===== src/rtl/alu_result_buffer.sv =====
`default_nettype none
// ============================================================================
// Module   : alu_result_buffer
// Purpose  : 2-entry skid buffer for ALU results and flags ahead of writeback.
//            Define ALU_RESULT_FWD_EN to add the pending-result lookup port.
// Revision : 1.0 - initial release
// ============================================================================
module alu_result_buffer #(
    parameter int DATA_WIDTH     = 32,
    parameter int REG_ADDR_WIDTH = 5
) (
    input  logic                      clk,
    input  logic                      rst_n,
    input  logic                      flush,
    input  logic                      in_valid,
    output logic                      in_ready,
    input  logic [DATA_WIDTH-1:0]     in_result,
    input  logic                      in_zero,
    input  logic                      in_carry,
    input  logic                      in_overflow,
    input  logic [REG_ADDR_WIDTH-1:0] in_rd,
    input  logic                      in_we,
    output logic                      out_valid,
    input  logic                      out_ready,
    output logic [DATA_WIDTH-1:0]     out_result,
    output logic                      out_zero,
    output logic                      out_carry,
    output logic                      out_overflow,
    output logic [REG_ADDR_WIDTH-1:0] out_rd,
    output logic                      out_we,
    output logic [1:0]                occupancy
`ifdef ALU_RESULT_FWD_EN
    ,
    input  logic [REG_ADDR_WIDTH-1:0] fwd_rs,
    output logic                      fwd_hit,
    output logic [DATA_WIDTH-1:0]     fwd_data
`endif
);

    // Entry layout, LSB first: we, rd, overflow, carry, zero, result
    localparam int ENTRY_W = DATA_WIDTH + REG_ADDR_WIDTH + 4;

    localparam logic [1:0] OCC_EMPTY = 2'd0;
    localparam logic [1:0] OCC_ONE   = 2'd1;
    localparam logic [1:0] OCC_FULL  = 2'd2;

    logic [ENTRY_W-1:0] head_q, head_d;
    logic [ENTRY_W-1:0] skid_q, skid_d;
    logic [1:0]         occ_q, occ_d;
    logic [ENTRY_W-1:0] in_entry;
    logic               in_we_eff;
    logic               do_accept;
    logic               do_release;

    // Writes to x0 are neutralised at capture so they are never seen downstream
    assign in_we_eff = in_we && (in_rd != '0);
    assign in_entry  = {in_result, in_zero, in_carry, in_overflow, in_rd, in_we_eff};

    assign in_ready   = (occ_q != OCC_FULL);
    assign out_valid  = (occ_q != OCC_EMPTY);
    assign occupancy  = occ_q;
    assign do_accept  = in_valid && in_ready;
    assign do_release = out_valid && out_ready;

    assign {out_result, out_zero, out_carry, out_overflow, out_rd, out_we} = head_q;

    always_comb begin
        head_d = head_q;
        skid_d = skid_q;
        occ_d  = occ_q;
        if (flush) begin
            occ_d = OCC_EMPTY;
        end else begin
            case (occ_q)
                OCC_EMPTY: begin
                    if (do_accept) begin
                        head_d = in_entry;
                        occ_d  = OCC_ONE;
                    end
                end
                OCC_ONE: begin
                    if (do_accept && !do_release) begin
                        skid_d = in_entry;
                        occ_d  = OCC_FULL;
                    end else if (do_accept && do_release) begin
                        head_d = in_entry;
                    end else if (do_release) begin
                        occ_d = OCC_EMPTY;
                    end
                end
                OCC_FULL: begin
                    if (do_release) begin
                        head_d = skid_q;
                        occ_d  = OCC_ONE;
                    end
                end
                default: occ_d = OCC_EMPTY;
            endcase
        end
    end

    always_ff @(posedge clk or negedge rst_n) begin
        if (!rst_n) begin
            head_q <= '0;
            skid_q <= '0;
            occ_q  <= OCC_EMPTY;
        end else begin
            head_q <= head_d;
            skid_q <= skid_d;
            occ_q  <= occ_d;
        end
    end

`ifdef ALU_RESULT_FWD_EN
    logic hit_head;
    logic hit_skid;

    // Skid holds the younger entry, so it wins when both match
    always_comb begin
        hit_head = (occ_q != OCC_EMPTY) && head_q[0] && (head_q[REG_ADDR_WIDTH:1] == fwd_rs);
        hit_skid = (occ_q == OCC_FULL) && skid_q[0] && (skid_q[REG_ADDR_WIDTH:1] == fwd_rs);
        fwd_hit  = hit_head || hit_skid;
        if (hit_skid) begin
            fwd_data = skid_q[ENTRY_W-1 -: DATA_WIDTH];
        end else if (hit_head) begin
            fwd_data = head_q[ENTRY_W-1 -: DATA_WIDTH];
        end else begin
            fwd_data = '0;
        end
    end
`endif

endmodule
`default_nettype wire


===== config.mk =====
export PLATFORM = ihp-sg13g2
export DESIGN_NAME = alu_result_buffer
export DESIGN_NICKNAME = d
export VERILOG_FILES = /design/src/rtl/alu_result_buffer.sv
export SDC_FILE = /design/constraint.sdc
export NUM_CORES = 1
export LEC_CHECK = 0
export BUFFER_PORTS_ARGS = -buffer_cell sg13g2_buf_1
export CORE_MARGIN = 35
export CORE_UTILIZATION = 35
export CTS_CLUSTER_SIZE = 5
export DETAILED_ROUTE_END_ITERATION = 10
export GPL_ROUTABILITY_DRIVEN = 0
export PLACE_DENSITY = 0.65
export REMOVE_ABC_BUFFERS = 1
export SKIP_LAST_GASP = 1
export SLEW_MARGIN = 25
export SYNTH_ARGS = -nofsm -noshare
export SYNTH_HDL_FRONTEND = slang
export SYNTH_SLANG_ARGS = --single-unit

===== constraint.sdc =====
create_clock -name clk -period 1.49 [get_ports clk]
set_clock_uncertainty 0.2 [all_clocks]
set_input_delay 0 -clock clk [delete_from_list [all_inputs] [get_ports clk]]
set_output_delay 0 -clock clk [all_outputs]
set_load 0.05 [all_outputs]

# --- After elaboration in Yosys (flattened, before gate mapping) ---
# Cells that the tools add are included.
word_totals:
  ff_bits: 84
  latchBits: 0
  ram_bits: 0
  mem_count: 0
  elab_cells: 40
  rom_bits: 0
  output_inout_bits: 45
  input_bits: 46
classes:
  n_div: 0
  n_bitwise: 1
  n_reduce_logical: 13
  add_sub_neg: 0
  n_mux: 12
  n_shift: 0
  n_eq_ne: 11
  mul: 0
  n_lt_le_gt_ge: 0
op_table:
  columns: ["op", "count"]
  rows:
  - ["2-to-1 mux 41 bit", 4]
  - ["case mux 41 bit (3 select lines)", 1]
  - ["2-to-1 mux 2 bit", 6]
  - ["!= test 2 bit (second input constant)", 5]
  - ["!= test 4 bit (second input constant)", 2]
  - ["!= test 3 bit (second input constant)", 2]
  - ["case mux 2 bit (3 select lines)", 1]
  - ["AND reduction 6 bit", 1]
  - ["logical AND 1 bit", 5]
  - ["nonzero test 5 bit", 1]
  - ["AND reduction 4 bit", 1]
  - ["AND reduction 3 bit", 1]
  - ["nonzero test 3 bit", 1]
  - ["== test 2 x 1 -> 1 bit (second input constant)", 1]
  - ["== test 2 bit (second input constant)", 1]
  - ["zero test 2 bit", 1]
  - ["nonzero test 2 bit", 1]
  - ["zero test 1 bit", 1]
  - ["inverter 1 bit", 1]

# --- Logic depth before layout (Yosys ltp) ---
# Gate-level depths: netlist of the first run.
depth:
  word_depth: 7
  ltp_mapped: 6
  depth_no_buf: 4

# --- Least setup slack after synthesis of the first run ---
# OpenSTA, ideal clock, no wires.
synth_timing:
  path_type: "reg2reg"
  startpoint: "register occ_q[1] (netlist: occupancy[1])"
  endpoint: "register head_q[0]"
  t_arrival_ns: 1.037
  period_less_slack_ns: 1.361
  path_stages_with_launch: 6
  setup_ns: 0.123
  n_path_buf: 1
  path_slack_ns: 0.129
  required_time_ns: 1.167
  cell_sequence: "dfrbpq_1 -> and2_1 -> o21ai_1 -> a21oi_2 -> buf_8 -> mux2_1"
synth_via:
  elab_chain_len: 6
  elab_cells_between_ends: 17
  classes_between: "eq/ne (7); mux (1); reduce/logical (9)"
synth_rtl:
  columns: ["item", "line_no", "source"]
  rows:
  - ["start: declaration", "49", "logic [1:0] occ_q, occ_d;"]
  - ["start signal: assignment", "106", "occ_q <= OCC_EMPTY;"]
  - ["start signal: assignment", "110", "occ_q <= occ_d;"]
  - ["nonzero test 2 bit", "60", "assign out_valid = (occ_q != OCC_EMPTY);"]
  - ["logical AND 1 bit", "63", "assign do_release = out_valid && out_ready;"]
  - ["zero test 1 bit", "82", "if (do_accept && !do_release) begin"]
  - ["logical AND 1 bit", "82", null]
  - ["!= test 2 bit (no line)", null, null]
  - ["AND reduction 6 bit (no line)", null, null]
  - ["end signal: assignment", "104", "head_q <= '0;"]
  - ["end signal: assignment", "108", "head_q <= head_d;"]
  - ["end: declaration", "47", "logic [ENTRY_W-1:0] head_q, head_d;"]
# Several ways; a longest one is shown, not always the timed one.
# A chain may end at the register's enable or synchronous reset.

# --- Worst setup path in the final report of the first run ---
layout_timing:
  startpoint: "register occ_q[1] (netlist: occupancy[1])"
  endpoint: "output port in_ready"
layout_via:
  elab_chain_len: 1
layout_rtl:
  columns: ["item", "line_no", "source"]
  rows:
  - ["!= test 2 bit", "59", "assign in_ready = (occ_q != OCC_FULL);"]
  - ["end: declaration", "16", "output logic in_ready,"]
# Every way passes these cells.

==> summary.md, run 1 <==
| Metric | Value |
|---|---|
| Outcome | `complete, but fails checks` |
| Failing checks | `max-fanout violations` |
| Final setup fails | `0` |
| Vias in the first global route | `2853` |
| First-pass GRT wire length | `20.32 mm` |
| Total power | `7.394 mW` |
| DR pass1 iterations | `4` |
| Crit-path max FO | `8` |
| Crit. End Element | `primary output` |
| Post-CTS setup buffers | `0` |
| Clock latency on the worst-skew pair | `290 ps` |
| Final Max Slew Viols | `0` |
| Fin crit period | `1394 ps` |
| Core area | `18880 sq um` |
| Peak Freq | `0.7176 GHz` |
| Cts bufs inserted | `17` |
| CTS clk-pin slew, worst paths | `30 ps` |
| Pre-CTS setup slack | `145.2 ps` |
| R2R Path End | `head_q[14]` |
| Post-synth top area share | `60.71%` |
| # resized after CTS | `0` |
| Yosys warnings | `1` |
| Startpoint type of the worst setup path | `register` |
| DRT iter0 DRCs | `46` |
| Largest area contributor in the netlist | `dfrbpq_1` |
| Initial Utilization | `35.91%` |
| # DRC | `0` |
| Reg2Reg Setup Slack | `140 ps` |
| Unique cell type count in the Yosys netlist | `18` |
| Clock sinks | `84` |
| Wire per inst | `31.34 um` |
| Syn_area_per_cell | `28.13 sq um` |
| Share of cells above drive strength 1 | `9.745%` |
| Grt total ovfl | `0` |
| Worst endpoint required time | `1290 ps` |
| Top-Level Pins | `91` |
| Die Width | `209.2 um` |
| Routed WL | `13.51 mm` |
| Critical path's largest stage delay | `240 ps` |
| Fillers | `1022` |
| Post-route ant nets | `0` |
| HP Class | `in2reg` |
| Start of the worst register-to-register path | `occupancy[1]` |
| GRT Util Overall | `4.212%` |
| Layout area overhead | `35.20%` |
| Register bit total from synthesis | `84` |
| Unrepaired setup endpoints after global routing | `no` |
| Gate Count Post-Synth | `241` |
| Largest net degree at the start of global routing | `17` |
| Worst Max-Slew Pin Slew | `250.8 ps` |
| Critical-path cell list | `nand2_1 > buf_8 > buf_2 > buf_1` |
| Vias per cell | `5.585` |
| Clock Path Buffers | `2` |
| Metal4 WL | `40 um` |
| Slew margin rel. | `90.00%` |
| Top area cells in the synthesized netlist | `dfrbpq_1 61%, mux2_1 33%, buf_8 2.8%` |
| Initial antenna violation count | `0` |
| Area of the multi-input gates | `2408 sq um` |
| Die H | `209.2 um` |
| # rows | `36` |
| Register area | `4115 sq um` |
| Max-fanout violation count | `1` |
| Util after Layout | `48.55%` |
| Wire length on Metal2 | `6.996 mm` |
| Crit path DAT | `1190 ps` |
| Total Nets Final | `467` |
| Port Buffers | `90` |
| # diodes | `0` |
| Final Cycle Share | `93.52%` |
| Netlist Area Pre-Place | `6779 sq um` |
| Final hold viol count | `0` |
| Post-synthesis sequential area ratio | `60.71%` |
| Cell Pwr Density | `806.8 nW/um^2` |
| CP Capture Point | `in_ready` |
| Clk Tree Root Cell | `buf_8` |
| WHS | `69.53 ps` |
| Vias | `2407` |
| Highest metal used | `Metal4` |
| Kind of critical path | `reg2out` |
| DP Area | `7599 sq um` |
| Maxcap violations | `0` |
| Die area | `43750 sq um` |
| Critical path startpoint | `occupancy[1]` |
| Leak Pwr | `689.3 nW` |
| Wire length on Metal3 | `6.470 mm` |
| CTS tree | `done` |
| Hpwl dp | `10.42 mm` |
| Max H-tree Level | `4` |
| R2R depth | `6` |
| N_taps | `0` |
| Slowest stage cell, crit path | `dfrbpq_1` |
| Post-CTS Hold Buffers | `46` |
| Final worst slack | `96.48 ps` |
| Peak supply drop | `5.422 mV` |
| Fin area | `9165 sq um` |
==> routing by layer <==
layer	track usage, %	vias to the layer above
Metal5	0	-
Metal4	0	0
Metal1	-	1304
Metal3	7.335	12
Metal2	9.739	1091
==> registers in the layout, indices dropped and copies added, names as in the netlist <==
register / count
skid_q: 41
occupancy: 2
head_q: 41
==> worst min path at each step <==
stage,slack [ps],cells past startpoint,startpoint,end
finish,70,3,in_result[26],skid_q[35]
global route,50,3,in_result[22],skid_q[31]
CTS,50,3,in_result[3],skid_q[12]
detailed placement,-20,2,flush,occupancy[0]
global placement,-30,2,flush,occupancy[0]
floorplan,-150,1,flush,occupancy[0]
==> cell type report <==
cell class / count / share of cell area, %
clock inverters: 12 / 0.7127
clock buffers: 17 / 8.177
multi-input cells: 142 / 26.27
flip-flops and latches: 84 / 44.90
inverters: 2 / 0.1188
repair buffers: 174 / 19.82
==> critical path, delay by kind of cell, from the launching register on <==
family	cells	cell delay, ps
buffers and inverters	3	480
AND/OR/NAND/NOR	1	170
flip-flops	1	240
==> logic make-up after synthesis <==
group | share of synthesized area (%)
muxes | 32.95
DFF | 60.71
buffers and inverters | 3.774
and+or+nand+nor | 1.686
AOI/OAI and AO/OA | 0.8833
==> layout by cell type, fill, tap and decap left out, drive strengths merged <==
cell type,synthesis,final
o21ai,2,2
and2,2,2
nand2,3,3
a21oi,4,4
inv,2,14
mux2,123,123
nor2b,2,2
nor2,3,3
or2,2,2
buf,13,145
dfrbpq,84,84
dlygate4sd3,0,46
nor3,1,1
==> metrics by stage <==
| step | std cells | setup TNS (ps) |
|---|---|---|
| 2_1_floorplan | 228 | -46070 |
| 3_3_place_gp | 356 | 0 |
| 3_5_place_dp | 356 | 0 |
| 4_1_cts | 431 | 0 |
| 5_1_grt | 431 | 0 |
| 6_report | 431 | 0 |
==> synthesized netlist by cell type <==
| library cell | instances |
|---|---|
| buf_8 | 8 |
| nor2b_1 | 1 |
| mux2_1 | 122 |
| a21oi_2 | 1 |
| nor2b_2 | 1 |
| o21ai_1 | 2 |
| a21oi_1 | 3 |
| nand2_1 | 3 |
| inv_1 | 2 |
| dfrbpq_1 | 84 |
| nor3_1 | 1 |
| nor2_2 | 1 |
| buf_4 | 2 |
| and2_1 | 2 |
| mux2_2 | 1 |
| buf_2 | 3 |
| nor2_1 | 2 |
| or2_1 | 2 |
==> power by group <==
group	switching, mW	total [mW]	internal [mW]
sequential	0.167	3.90	3.74
combinational	0.634	1.13	0.499
clock	0.728	2.36	1.63
total	1.53	7.39	5.86
No activity file was read; power rests on OpenSTA's default activity.
==> inputs of run 2 (changes only) <==
Settings changed: CORE_MARGIN 35 to not set, SETUP_SLACK_MARGIN set to 0.5.
Clock period 1.49 ns to 1.6 ns, I/O delays scaled along.
==> run 2 against run 1 <==
  * The run ends with negative hold slack, max-fanout violations unresolved
  * Non-clock buffer count is 21 higher
  * Core utilization is 3.4 points higher
  * Setup slack better by 270 ps
  * Count of clock-buffer cells in the layout stayed put
  * Combinational power hardly changed
  * Hold slack worse by 390 ps
  * Largest cell class unchanged
  * Critical path depth is 2 higher
  * Critical path type is now reg2reg
==> summary.md, run 2 (same netlist as run 1, synthesis figures left out) <==
| Metric | Value |
|---|---|
| Worst endpoint required time | `1570 ps (+280 ps)` |
| Clock Path Buffers | `2 (unchanged)` |
| Largest net degree at the start of global routing | `17 (unchanged)` |
| Outcome | `complete, but fails checks` |
| Failing checks | `negative hold slack, max-fanout violations` |
| Fin area | `9812 sq um (+7.1%)` |
| Hpwl dp | `9.246 mm (-11%)` |
| Metal4 WL | `0 um (-100%)` |
| R2R depth | `6 (unchanged)` |
| Final setup fails | `0 (unchanged)` |
| Cts bufs inserted | `17 (unchanged)` |
| Hold endpoint | `occupancy[0]` |
| Cell Count, Final, Fillers Out | `452 (+4.9%)` |
| # rows | `36 (unchanged)` |
| Port Buffers | `90 (unchanged)` |
| Wire length on Metal3 | `5.828 mm (-9.9%)` |
| Reg2Reg Setup Slack | `360 ps (+220 ps)` |
| Peak supply drop | `17.36 mV (+220%)` |
| CTS clk-pin slew, worst paths | `30 ps (about the same)` |
| Die Width | `174.2 um (-17%)` |
| Routed WL | `12.67 mm (-6.2%)` |
| Highest metal used | `Metal3` |
| Fillers | `986 (-3.5%)` |
| Max H-tree Level | `4 (unchanged)` |
| Worst Max-Slew Pin Slew | `245.2 ps (-5.605 ps)` |
| Core area | `18880 sq um (unchanged)` |
| HP Class | `in2reg` |
| WHS Path Cells | `2 (-1)` |
| Post-route ant nets | `0 (unchanged)` |
| Final worst slack | `364.5 ps (+268.0 ps)` |
| Die H | `174.2 um (-17%)` |
| Slew margin rel. | `90.22% (+0.22 points)` |
| Final hold viol count | `7 (+7)` |
| Clk Tree Root Cell | `buf_8` |
| Cell Pwr Density | `708.2 nW/um^2 (-12%)` |
| Util after Layout | `51.98% (+3.4 points)` |
| Final Max Slew Viols | `0 (unchanged)` |
| DRT iter0 DRCs | `51 (+11%)` |
| Wire length on Metal2 | `6.844 mm (-2.2%)` |
| Top-Level Pins | `91 (unchanged)` |
| Kind of critical path | `reg2reg` |
| Placed cell count | `356 (unchanged)` |
| Share of cells above drive strength 1 | `13.94% (+4.2 points)` |
| Leak Pwr | `666.8 nW (-3.3%)` |
| CTS tree | `done` |
| DR pass1 iterations | `4 (unchanged)` |
| Unrepaired setup endpoints after global routing | `yes` |
| Grt total ovfl | `0 (unchanged)` |
| R2R Path End | `head_q[27]` |
| Wire per inst | `28.04 um (-11%)` |
| Critical path's largest stage delay | `210 ps (-30 ps)` |
| Crit-path max FO | `7 (-1)` |
| # DRC | `0 (unchanged)` |
| Slowest stage cell, crit path | `dfrbpq_2` |
| Vias in the first global route | `2852 (-0.035%)` |
| Initial antenna violation count | `0 (unchanged)` |
| Peak Freq | `0.8094 GHz` |
| Max-fanout violation count | `1 (unchanged)` |
| GRT Util Overall | `5.827% (+1.6 points)` |
| Worst hold start | `flush` |
| Vias per cell | `5.341 (-4.4%)` |
| Most common cell after layout, fill and taps aside | `mux2_1` |
| Setup TNS | `0 ps (unchanged)` |
| Clock latency on the worst-skew pair | `290 ps (about the same)` |
| Startpoint type of the worst setup path | `register` |
| WHS | `-322.5 ps (-392.1 ps)` |
| Most frequent CP cell | `buf_8` |
| Clock sinks | `84 (unchanged)` |
| Crit path DAT | `1210 ps (+20 ps)` |
| # diodes | `0 (unchanged)` |
| Post-CTS Hold Buffers | `44 (-4.3%)` |
| Most frequent cells in the layout | `122 x mux2_1, 114 x buf_1, 82 x dfrbpq_1` |
| DP Area | `7510 sq um (-1.2%)` |
| Vias | `2414 (+0.29%)` |
| Die area | `30330 sq um (-31%)` |
| Initial Utilization | `35.91% (unchanged)` |
| Critical-path cell list | `nor2b_2 > o21ai_1 > a21oi_2 > buf_8 > buf_8 > mux2_2` |
| Crit. End Element | `register` |
| Start of the worst register-to-register path | `occupancy[1]` |
| Fin crit period | `1236 ps` |
| Total Nets Final | `488 (+4.5%)` |
| N_taps | `0 (unchanged)` |
| Layout area overhead | `44.75%` |
| Final Cycle Share | `77.22%` |
| First-pass GRT wire length | `19.68 mm (-3.1%)` |
| Maxcap violations | `0 (unchanged)` |
| Pre-CTS setup slack | `224.0 ps (+78.82 ps)` |
[run 2: cell types whose count changed in the layout (fill, tap and decap cells not counted)]
cell	before	now
nand2_1	3	1
dfrbpq_2	0	2
inv_1	14	13
dfrbpq_1	84	82
buf_16	16	27
inv_2	0	1
dlygate4sd3_1	46	44
nand2_2	0	2
buf_1	107	114
buf_8	7	12
[run 2: cell type report]
class | instances | area (sq um) | area share (%)
clock buffers | 17 | 749.3 | 7.637
clock inverters | 12 | 65.32 | 0.6657
inverters | 2 | 12.70 | 0.1294
multi-input cells | 142 | 2415 | 24.61
flip-flops and latches | 84 | 4119 | 41.97
repair buffers | 195 | 2451 | 24.98
[run 2: how the worst max path moves through the flow]
stage,from,end,slack (ps)
after floorplan,occupancy[1],head_q[27],-730
after global placement,occupancy[1],head_q[15],270
after detailed placement,occupancy[1],head_q[2],220
after CTS,occupancy[1],head_q[25],380
after global routing,occupancy[1],head_q[2],310
final,occupancy[1],head_q[27],360
[run 2: repair_timing]
action / in CTS / in global routing
setup endpoints to repair: 82 / 108
setup buffers: 20 / 3
hold endpoints to repair: 94 / 3
pin swaps: 4 / 4
resized for setup: 52 / 17
[run 2: per-layer routing]
metal / vias up / global-route usage (%)
Metal2: 1068 / 13.97
Metal1: 1346 / -
Metal3: 0 / 9.788
Metal5: - / 0
Metal4: 0 / 0
[run 2: metrics by stage]
step	total power, mW	hold slack, ps
floorplan	4.347	-147.2
global placement	4.619	-38.19
detailed placement	4.637	-28.32
CTS	6.987	-340.5
global route	7.198	-321.7
finish	6.949	-322.5
[run 2: worst max-delay path, delay by kind of cell, from the launching register on]
family | cells | cell delay, ps
mux | 1 | 170
buf+inv | 2 | 210
flops | 1 | 210
compound gates | 2 | 240
simple gates | 1 | 90
[run 2: report_power, final]
part	switching (mW)	internal, mW
sequential	0.158	3.48
clock	0.678	1.52
combinational	0.594	0.522
total	1.43	5.52
==> inputs of run 3 (changes only) <==
Clock period 1.6 ns to 1.3 ns, I/O delays scaled along.
==> run 3 against run 2 <==
  * The flow still finishes with violations (negative hold slack, max-fanout violations)
  * First-iteration DRC count grew 110%
  * Clock power grew 23%
  * Via count grew 4.7%
  * Global-route usage grew 0.12 points
  * Die area is the same
  * Critical path depth grew 2
  * Sequential power grew 26%
  * Core utilization grew 6.1 points
  * Register-to-register slack lost 270 ps
  * Power grew 32%
  * Sequential share of layout area shrank 3.7 points
  * Largest power group unchanged
  * Highest routed layer unchanged
==> summary.md, run 3 (same netlist as run 1, synthesis figures left out) <==
| Metric | Value |
|---|---|
| Outcome | `complete, but fails checks` |
| Failing checks | `negative hold slack, max-fanout violations` |
| DRT iter0 DRCs | `106 (+110%)` |
| Hpwl dp | `9.354 mm (+1.2%)` |
| Slew margin rel. | `90.23% (about the same)` |
| # DRC | `0 (unchanged)` |
| Initial antenna violation count | `0 (unchanged)` |
| Setup TNS | `0 ps (unchanged)` |
| Crit path DAT | `1190 ps (-20 ps)` |
| Final worst slack | `75.18 ps (-289.3 ps)` |
| Cell Pwr Density | `837.5 nW/um^2 (+18%)` |
| Final Max Slew Viols | `0 (unchanged)` |
| Port Buffers | `90 (unchanged)` |
| Die Width | `174.2 um (unchanged)` |
| Clock Path Buffers | `2 (unchanged)` |
| Worst Max-Slew Pin Slew | `244.9 ps (-0.3400 ps)` |
| Initial Utilization | `35.91% (unchanged)` |
| Vias in the first global route | `2894 (+1.5%)` |
| Routed WL | `13.53 mm (+6.8%)` |
| Crit-path max FO | `4 (-3)` |
| Layout area overhead | `61.62%` |
| Area of the multi-input gates | `2411 sq um (-0.15%)` |
| Post-route ant nets | `0 (unchanged)` |
| Util after Layout | `58.04% (+6.1 points)` |
| Leak Pwr | `627.6 nW (-5.9%)` |
| Clock sinks | `84 (unchanged)` |
| CTS tree | `done` |
| Reg2Reg Setup Slack | `90 ps (-270 ps)` |
| Peak supply drop | `6.066 mV (-65%)` |
| Crit. End Element | `register` |
| Peak Freq | `0.8164 GHz` |
| Max H-tree Level | `4 (unchanged)` |
| Die H | `174.2 um (unchanged)` |
| Share of cells above drive strength 1 | `30.79% (+17 points)` |
| Fin area | `10960 sq um (+12%)` |
| Most common cell after layout, fill and taps aside | `mux2_1` |
| Total Nets Final | `520 (+6.6%)` |
| Cts bufs inserted | `17 (unchanged)` |
| CTS clk-pin slew, worst paths | `30 ps (about the same)` |
| Core area | `18880 sq um (unchanged)` |
| Final setup fails | `0 (unchanged)` |
| # diodes | `0 (unchanged)` |
| Register area | `4193 sq um (+1.8%)` |
| Max-fanout violation count | `1 (unchanged)` |
| # rows | `36 (unchanged)` |
| Final hold viol count | `1 (-6)` |
| Cell Count, Final, Fillers Out | `484 (+7.1%)` |
| Fillers | `909 (-7.8%)` |
| HP Class | `in2reg` |
| Top-Level Pins | `91 (unchanged)` |
| Vias | `2528 (+4.7%)` |
| Pre-CTS setup slack | `25.62 ps (-198.4 ps)` |
| Startpoint type of the worst setup path | `input pin` |
| Vias per cell | `5.223 (-2.2%)` |
| Placed cell count | `358 (+0.56%)` |
| Largest net degree at the start of global routing | `17 (unchanged)` |
| Kind of critical path | `in2reg` |
| N_taps | `0 (unchanged)` |
| WHS | `-82.60 ps (+239.9 ps)` |
| Most frequent cells in the layout | `122 x mux2_1, 97 x buf_1, 65 x buf_8` |
| Total power | `9.175 mW (+32%)` |
| Grt total ovfl | `0 (unchanged)` |
| GRT Util Overall | `5.950% (+0.12 points)` |
| Die area | `30330 sq um (unchanged)` |
| DR pass1 iterations | `3 (-1)` |
| Clk Tree Root Cell | `buf_8` |
| First-pass GRT wire length | `20.12 mm (+2.2%)` |
| Clock latency on the worst-skew pair | `290 ps (about the same)` |
| DP Area | `7686 sq um (+2.3%)` |
| Fin crit period | `1225 ps` |
| Maxcap violations | `0 (unchanged)` |
| Worst endpoint required time | `1270 ps (-300 ps)` |
| Wire per inst | `27.96 um (-0.28%)` |
| Final Cycle Share | `94.22%` |
| Unrepaired setup endpoints after global routing | `yes` |
## run 3: final timing paths
kind	startpoint	depth (start not counted)	endpoint
worst max-delay path	in_valid	8	head_q[5]
worst min-delay path	out_ready	5	occupancy[0]
worst max register to register	occupancy[1]	6	head_q[5]
worst min register to register	skid_q[12]	1	skid_q[12]
max in group asynchronous	rst_n	3	skid_q[18]
min in group asynchronous	rst_n	3	skid_q[4]
## run 3: layout make-up
cell class / instances / share of cell area, %
multi-input combinational: 142 / 22.01
sequential: 84 / 38.27
clock inverter: 12 / 0.5962
timing repair buffer: 227 / 32.18
clock buffer: 17 / 6.840
inverter: 2 / 0.09937
## run 3: what timing repair did
item | CTS | global route
setup endpoints to repair | 129 | 194
hold endpoints to repair | 90 | 8
hold buffers | 44 | 3
gates cloned | 0 | 0
setup buffers | 23 | 27
pin swaps | 4 | 2
resized for setup | 201 | 29
## run 3: layer usage
metal	up-vias	GRT usage, %	routed length (um)
Metal5	-	0	0
Metal4	0	0	0
Metal3	0	9.472	5750
Metal2	1116	14.95	7780
Metal1	1412	-	-
## run 3: power by group
part,internal [mW],total (mW),switching [mW]
Sequential,4.35,4.60,0.257
Combinational,1.11,1.88,0.772
Clock,1.87,2.69,0.822
Total,7.32,9.17,1.85
## run 3: worst max-delay path, stage by stage
cell and delay [ps]:
buf_1 50, dlygate4sd3_1 380, nor2b_2 140, o21ai_1 100, a21oi_2 150, buf_8 130, buf_1 80, mux2_1 160
